<file path="src/rtl/spi_cmd_ctrl.sv">
// Command decoder / sequencer behind the SPI byte slave.
// Parses one framed command stream per chip-select assertion and drives the
// control register file, the framebuffer write port and the read-back byte.
//
// state      | meaning
// -----------+------------------------------------------------------------
// S_IDLE     | waiting for a command byte
// S_REG_ADDR | WRITE_REG: next byte is the register address
// S_REG_DATA | WRITE_REG: next byte is the register data
// S_RD_ADDR  | READ_REG: next byte is the register address to stage on tx
// S_PIX_AH   | PIXEL_BURST: next byte is the high address byte
// S_PIX_AL   | PIXEL_BURST: next byte is the low address byte
// S_PIX_DATA | PIXEL_BURST: every byte is a pixel, address auto-increments
// S_DISCARD  | protocol error seen, swallow bytes until the frame ends
module spi_cmd_ctrl #(
    parameter int ADDR_W   = 16,
    parameter int FB_DEPTH = 19200,
    parameter int NUM_REGS = 8
) (
    input  logic                  clk,
    input  logic                  rst,
    input  logic                  rx_valid,
    input  logic [7:0]            rx_data,
    input  logic                  cs_n_sync,
    output logic [7:0]            tx_data,
    output logic                  fb_we,
    output logic [ADDR_W-1:0]     fb_addr,
    output logic [7:0]            fb_wdata,
    output logic [NUM_REGS*8-1:0] reg_out,
    output logic                  busy,
    output logic                  err
);

    localparam int                IDX_W      = (NUM_REGS > 1) ? $clog2(NUM_REGS) : 1;
    localparam logic [7:0]        NUM_REGS_B = 8'(NUM_REGS);
    localparam logic [31:0]       FB_DEPTH_W = 32'(FB_DEPTH);
    localparam logic [ADDR_W-1:0] FB_LAST    = ADDR_W'(FB_DEPTH - 1);
    localparam logic [ADDR_W-1:0] ADDR_ONE   = ADDR_W'(1);

    typedef enum logic [2:0] {
        S_IDLE,
        S_REG_ADDR,
        S_REG_DATA,
        S_RD_ADDR,
        S_PIX_AH,
        S_PIX_AL,
        S_PIX_DATA,
        S_DISCARD
    } state_t;

    state_t state, state_nxt;

    logic [7:0]        addr_q;
    logic [7:0]        hi_q;
    logic [7:0]        regs [NUM_REGS];
    logic [15:0]       pix_full;
    logic [ADDR_W-1:0] pix_addr;
    logic              pix_ok;
    logic [IDX_W-1:0]  wr_idx;
    logic [IDX_W-1:0]  rd_idx;

    logic cmd_bad, reg_wr, reg_bad, rd_hit, rd_bad, pix_load, pix_bad, pix_wr;

    // Start address is compared after truncation to the framebuffer width.
    assign pix_full = {hi_q, rx_data};
    assign pix_addr = pix_full[ADDR_W-1:0];
    assign pix_ok   = {{(32-ADDR_W){1'b0}}, pix_addr} < FB_DEPTH_W;
    assign wr_idx   = addr_q[IDX_W-1:0];
    assign rd_idx   = rx_data[IDX_W-1:0];

    for (genvar gi = 0; gi < NUM_REGS; gi++) begin : g_flat
        assign reg_out[8*gi +: 8] = regs[gi];
    end

    // State register.
    always_ff @(posedge clk) begin
        if (rst) state <= S_IDLE;
        else     state <= state_nxt;
    end

    // Next state: a received byte always wins over a frame end in the same cycle.
    always_comb begin
        state_nxt = state;
        if (rx_valid) begin
            case (state)
                S_IDLE: begin
                    case (rx_data)
                        8'h00:   state_nxt = S_IDLE;
                        8'h01:   state_nxt = S_REG_ADDR;
                        8'h02:   state_nxt = S_RD_ADDR;
                        8'h03:   state_nxt = S_PIX_AH;
                        default: state_nxt = S_DISCARD;
                    endcase
                end
                S_REG_ADDR: state_nxt = S_REG_DATA;
                S_REG_DATA: state_nxt = S_IDLE;
                S_RD_ADDR:  state_nxt = S_IDLE;
                S_PIX_AH:   state_nxt = S_PIX_AL;
                S_PIX_AL:   state_nxt = pix_ok ? S_PIX_DATA : S_DISCARD;
                S_PIX_DATA: state_nxt = S_PIX_DATA;
                S_DISCARD:  state_nxt = S_DISCARD;
                default:    state_nxt = S_IDLE;
            endcase
        end else if (cs_n_sync) begin
            state_nxt = S_IDLE;
        end
    end

    // Output decode: busy plus the per-byte actions consumed by the datapath.
    always_comb begin
        busy     = (state != S_IDLE);
        cmd_bad  = rx_valid && (state == S_IDLE) && (rx_data > 8'h03);
        reg_wr   = rx_valid && (state == S_REG_DATA) && (addr_q < NUM_REGS_B);
        reg_bad  = rx_valid && (state == S_REG_DATA) && (addr_q >= NUM_REGS_B);
        rd_hit   = rx_valid && (state == S_RD_ADDR) && (rx_data < NUM_REGS_B);
        rd_bad   = rx_valid && (state == S_RD_ADDR) && (rx_data >= NUM_REGS_B);
        pix_load = rx_valid && (state == S_PIX_AL) && pix_ok;
        pix_bad  = rx_valid && (state == S_PIX_AL) && !pix_ok;
        pix_wr   = rx_valid && (state == S_PIX_DATA);
    end

    // Datapath: registered outputs, one clock after the byte that caused them.
    always_ff @(posedge clk) begin
        if (rst) begin
            tx_data  <= 8'h00;
            fb_we    <= 1'b0;
            fb_addr  <= '0;
            fb_wdata <= 8'h00;
            err      <= 1'b0;
            addr_q   <= 8'h00;
            hi_q     <= 8'h00;
            for (int i = 0; i < NUM_REGS; i++) regs[i] <= 8'h00;
        end else begin
            err   <= cmd_bad | reg_bad | rd_bad | pix_bad;
            fb_we <= pix_wr;
            if (pix_wr) fb_wdata <= rx_data;
            // Advance the address the cycle after each write strobe.
            if (fb_we) fb_addr <= (fb_addr == FB_LAST) ? '0 : fb_addr + ADDR_ONE;
            if (pix_load) fb_addr <= pix_addr;
            if (rx_valid && state == S_REG_ADDR) addr_q <= rx_data;
            if (rx_valid && state == S_PIX_AH)   hi_q   <= rx_data;
            if (reg_wr) regs[wr_idx] <= rx_data;
            if (rd_hit) tx_data <= regs[rd_idx];
            if (rd_bad) tx_data <= 8'hFF;
        end
    end

endmodule

</file>
<file path="config.mk">
export PLATFORM = asap7
export DESIGN_NAME = spi_cmd_ctrl
export DESIGN_NICKNAME = d
export VERILOG_FILES = /design/src/rtl/spi_cmd_ctrl.sv
export SDC_FILE = /design/constraint.sdc
export NUM_CORES = 1
export LEC_CHECK = 0
export BUFFER_PORTS_ARGS = -buffer_cell BUFx2_ASAP7_75t_R
export CAP_MARGIN = 20
export CORE_UTILIZATION = 55
export CORNER = WC
export DETAILED_ROUTE_END_ITERATION = 16
export GPL_TIMING_DRIVEN = 1
export PLACE_DENSITY = 0.79
export SYNTH_ARGS = -nofsm -noshare
export SYNTH_HDL_FRONTEND = slang
export SYNTH_SLANG_ARGS = --single-unit
</file>
<file path="constraint.sdc">
# times in ps, capacitances in fF
create_clock -name clk -period 575 [get_ports clk]
set_input_delay 143.75 -clock clk [delete_from_list [all_inputs] [get_ports clk]]
set_output_delay 143.75 -clock clk [all_outputs]
set_load 1 [all_outputs]
</file>
==> impl_metrics.yaml, run 1 <==
synth:
  syn-instance-count: 734
  syn_area_um2: 92.2
  seq_area_frac_synth_pct: 37.0
  synth_compound_area_share_pct: 20.7
  synth_cell_type_count: 35
  synth_commonest_cells: "DFFHQNx1 (117), INVx1 (113), AO21x1 (76), BUFx2 (75), NAND2x1 (73)"
  synth.most_common_cell: "DFFHQNx1"
  synth_nets: 746
  synth_adder_area_share_pct: 0
  synth-main-ff-cell: "DFFHQNx1"
  ys_warn_count: 1
  avgSynthCellArea_um2: 0.126
  synth_seq_cells: 117
  yosys.area.top_type: "DFFHQNx1"
  async_reset_ff_share_pct: 0
  yosys.area_share.simple_pct: 27.5
  synth_comb_area_leader: "simple AND/OR/NAND/NOR gates"
  yosysTopAreaCellShare_pct: 37.0
  synth_area_leaders: "DFFHQNx1 (37%), NOR3x1 (11%), OA211x2 (7.8%)"
  post_synth_xor_area_fraction_pct: 1.23
timing:
  setup_viol: 0
  final_hold_viol_count: 0
  fmax_mhz: 1970
  slew_headroom_pct: 21.7
  maxSlewViolCount: 0
  tightest_slew_ps: 251
  min_period_ps: 508
  post-route-period-util_pct: 88.3
  finalClockSkew_ps: 9.41
  fin_setup_tns_ps: 0
  rsz0062_at_grt: "no"
global_routing:
  grt_first_pass_wirelength_um: 3190
  grt_max_degree: 58
  grt_pass1_vias: 6259
  grtUsageTotal_pct: 11.1
  grt-ovfl-total: 0
clock_tree:
  cts_max_path_buffers: 2
  cts-buffers-inserted: 17
  clkTransAtPathRegs_ps: 21
  cts_tree: "built"
  clockRootBuffer: "BUFx4"
  h-tree-depth: 4
  ctsResizeCount: 0
  cts_setup_buffers: 0
  clock_latency_ps: 124
  clock_sinks: 117
  hold_buffers: 0
detailed_routing:
  totalWireLength_um: 2030
  drt_first_iter_violations: 178
  drc: 0
  vias: 6758
  vias_per_cell: 7.58
  ant_nets: 0
  avgRoutedWirePerCell_um: 2.28
  dr.pass1.iters: 4
layout:
  nets: 800
  n_antenna_cell: 0
  regArea_um2: 34.1
  area_growth_pct: 11.0
  instances_no_fill: 892
  fill_cells: 848
  multi_input_area_um2: 45.7
  drive_above_1_share_pct: 31.8
  utilization_pct: 62.5
setup_path:
  worstSetupPathType: "reg -> out"
  required_ps: 431
  worst_setup_path_start_kind: "flip-flop"
  crit_arrival_ps: 364
  path_max_fanout: 12
  cp-end-kind: "primary output"
floorplanning:
  die_y_um: 15.0
  core-area_um2: 164
  start_util_pct: 56.3
  dieArea_um2: 224
  die_w_um: 15.0
  rows: 47
  pin_count: 111
placement:
  hpwl_um: 1450
  port_buffers: 110
  routabilityCongestion: 0.559
  placed_cells: 863
worst_hold_path:
  min_path_type: "in -> reg"
power:
  power_frac_seq_pct: 43.6
  power_density_nw_per_um2: 4510
  p_clk_share_pct: 46.7
  swShare_pct: 22.1
  power.net_switching_uw: 102
  leakagePower_uw: 1.41
  ir_drop_uv: 1820
  power_uw: 462
  comb_power_share_pct: 9.7
  internal_power_uw: 358
run:
  drv_cap: 0
run_status:
  status: "finished, final reports clean"
[critical path: stages, from the launching register on]
cell and delay, ps:
DFFHQNx1 84, BUFx2 63, INVx1 49, BUFx2 44
[sequential cells by signal, summed over array words and instances, names as in the netlist]
register,count
fb_we,1
addr_q,8
regs,64
err,1
fb_wdata,8
state,3
hi_q,8
fb_addr,16
tx_data,8
[layer usage]
metal	track usage, %	routed length, µm	up-vias
M6	0	0	0
M1	-	-	2547
M3	22.3	997	492
M7	0	0	-
M2	24.3	724	3623
M4	3.40	225	96
M5	3.91	85	0
[cells in the final DEF (no fill, tap or decap), types with 10 or more instances in the layout]
cell,instances
AO21x1,76
NOR2x1,10
OR3x1,26
NOR3x1,64
AND2x2,12
NAND2x1,73
AND3x1,14
BUFx2,124
DFFHQNx1,117
BUFx10,19
OA211x2,62
INVx1,112
[per-stage QoR]
| step | worst slack [ps] | hold slack (ps) | cell area (µm²) |
|---|---|---|---|
| final | 67.5 | 79.3 | 102 |
| after global routing | 47.5 | 69.6 | 102 |
| after CTS | 68.1 | 73.7 | 102 |
| after detailed placement | 80.9 | 90.5 | 97.2 |
| after global placement | 86.7 | 90.3 | 97.2 |
| after floorplan | 124 | 86.1 | 92.2 |
[cells by family after synthesis]
logic type,Yosys count
compound gates,176
buf+inv,206
simple gates,228
xor+xnor,7
flops,117
[cell type report]
| type | instances | area share, % |
|---|---|---|
| clock buffers | 29 | 5.10 |
| inverters | 113 | 4.84 |
| multi-input cells | 411 | 44.6 |
| flip-flops and latches | 117 | 33.3 |
| well taps | 94 | 2.68 |
| repair buffers | 128 | 9.47 |
[path summary, 6_finish.rpt]
kind              start         end  slack [ps]  cells past startpoint
min reg2reg  tx_data[4]  tx_data[4]          93                      1
max               fb_we       fb_we          67                      3
min          rx_data[2]  regs[7][2]          79                      2
max reg2reg    state[1]  regs[4][2]          94                      6
[power groups by stage]
| stage | registers (µW) | logic [µW] | clock network [µW] |
|---|---|---|---|
| after floorplan | 207 | 40.3 | 0 |
| final | 202 | 44.9 | 216 |
| after CTS | 202 | 44.6 | 216 |
| after global routing | 202 | 46.8 | 224 |
| after detailed placement | 208 | 44.4 | 0 |
| after global placement | 207 | 44.0 | 0 |
Power figures use the tool's default switching activity.
==> inputs of run 2 (changes only) <==
--- a/config.mk
+++ b/config.mk
@@ -10,8 +10,8 @@
 export CORE_UTILIZATION = 55
 export CORNER = WC
 export DETAILED_ROUTE_END_ITERATION = 16
-export GPL_TIMING_DRIVEN = 1
-export PLACE_DENSITY = 0.79
+export GPL_TIMING_DRIVEN = 0
+export PLACE_DENSITY_LB_ADDON = 0.2
 export SYNTH_ARGS = -nofsm -noshare
 export SYNTH_HDL_FRONTEND = slang
 export SYNTH_SLANG_ARGS = --single-unit
==> run 2 against run 1 <==
Largest power group unchanged. Critical endpoint unchanged. Power is 11% higher. Register-to-register slack gained 9 ps. Non-clock buffer count rose by 74. Sequential power about the same. Worst hold slack better by 11 ps. Critical path depth did not move. Utilization up 4.3 points.
==> impl_metrics.yaml, run 2 (synthesis results as in run 1) <==
layout:
  layout_commonest_cell: "BUFx2"
  nets: 874
  drive_above_1_share_pct: 37.6
  largest_reg_flops: 64
  utilization_pct: 66.8
  regMostFlops: "regs"
  fill_cells: 837
  reg_top3: "regs x64, fb_addr x16"
  final_cell_mix: "BUFx2 (184), DFFHQNx1 (117), INVx1 (113), AO21x1 (76), NAND2x1 (73)"
  n_antenna_cell: 0
  area_growth_pct: 18.5
clock_tree:
  clockRootBuffer: "BUFx4"
  ctsResizeCount: 0
  cts_setup_buffers: 0
  clock_sinks: 117
  clkTransAtPathRegs_ps: 22
  cts-buffers-inserted: 17
  clock_latency_ps: 122
  cts_tree: "built"
  hold_buffers: 0
  h-tree-depth: 4
  cts_max_path_buffers: 2
floorplanning:
  rows: 47
  core-area_um2: 164
  die_w_um: 15.0
  die_y_um: 15.0
  dieArea_um2: 224
  pin_count: 111
  start_util_pct: 56.3
detailed_routing:
  drt_first_iter_violations: 113
  ant_nets: 0
  vias_per_cell: 7.28
  avgRoutedWirePerCell_um: 2.24
  dr.pass1.iters: 4
  vias: 7045
  totalWireLength_um: 2170
  drc: 0
placement:
  port_buffers: 109
  hpwl_um: 1580
  routabilityCongestion: 0.565
timing:
  fin_setup_tns_ps: 0
  maxSlewViolCount: 0
  rsz0062_at_grt: "no"
  finalClockSkew_ps: 7.17
  min_period_ps: 519
  setup_viol: 0
  post-route-period-util_pct: 90.2
  fmax_mhz: 1930
  slew_headroom_pct: 59.7
  final_hold_viol_count: 0
  tightest_slew_ps: 129
setup_path:
  path_max_fanout: 10
  reg2reg_setup_slack_ps: 103
  worstSetupPathType: "reg -> out"
  reg2reg_from: "fb_addr[0]"
  required_ps: 431
  worst_setup_path_start_kind: "flip-flop"
  ff2ff_path_depth: 6
  cp-end-kind: "primary output"
  r2r-end: "fb_addr[10]"
  crit_arrival_ps: 375
run:
  drv_cap: 0
power:
  power_density_nw_per_um2: 4670
  leakagePower_uw: 1.60
  ir_drop_uv: 1790
global_routing:
  grt_first_pass_wirelength_um: 3340
  grt_max_degree: 17
  grt_pass1_vias: 6504
  grtUsageTotal_pct: 11.7
  grt-ovfl-total: 0
run_status:
  status: "finished, final reports clean"
worst_hold_path:
  hold_depth: 4
  min_from: "cs_n_sync"
  hold_path_end: "state[0]"
  min_path_type: "in -> reg"
[run 2: through the flow]
stage / power [µW] / instance area, µm² / std cells / setup slack (ps) / hold WS, ps
global placement: 257 / 103 / 937 / 65.7 / 90.3
CTS: 511 / 109 / 968 / 56.9 / 87.4
global route: 521 / 109 / 968 / 43.6 / 85.3
detailed placement: 257 / 103 / 937 / 64.0 / 92.4
finish: 511 / 109 / 968 / 56.2 / 90.1
floorplan: 247 / 92.2 / 734 / 124 / 86.1
[run 2: power by group]
part | switching [µW] | total (µW) | internal, µW
clock | 83.1 | 259 | 176
sequential | 4.14 | 201 | 197
combinational | 27.4 | 50.9 | 22.3
total | 115 | 511 | 395
[run 2: how the worst max path moves through the flow]
stage	start	to	slack [ps]	depth (start not counted)
floorplan	rx_data[1]	state[1]	124	8
global placement	rx_valid	fb_wdata[6]	66	8
detailed placement	rx_valid	fb_wdata[6]	64	8
CTS	fb_we	fb_we	57	3
global route	fb_we	fb_we	44	3
finish	fb_we	fb_we	56	3
[run 2: area by class of cell]
cell class / count / area (µm²) / area share, %
buffer: 93 / 7.54 / 6.89
clock buffer: 26 / 5.96 / 5.45
clock inverter: 5 / 0.452 / 0.413
inverter: 113 / 4.94 / 4.52
multi-input combinational: 411 / 45.7 / 41.7
sequential: 117 / 34.1 / 31.2
tap: 94 / 2.74 / 2.51
timing repair buffer: 109 / 7.95 / 7.27
[run 2: critical path, cell delays in order (launching register included)]
cell	delay, ps
DFFHQNx1	99
BUFx2	63
INVx1	47
BUFx2	43
[run 2: metal layers]
| layer | GRT usage [%] | vias to the layer above | wire length, µm |
|---|---|---|---|
| M1 | - | 2698 | - |
| M2 | 27.4 | 3764 | 843 |
| M3 | 23.0 | 501 | 1050 |
| M4 | 3.42 | 82 | 222 |
| M5 | 3.03 | 0 | 58 |
| M6 | 0 | 0 | 0 |
| M7 | 0 | - | 0 |
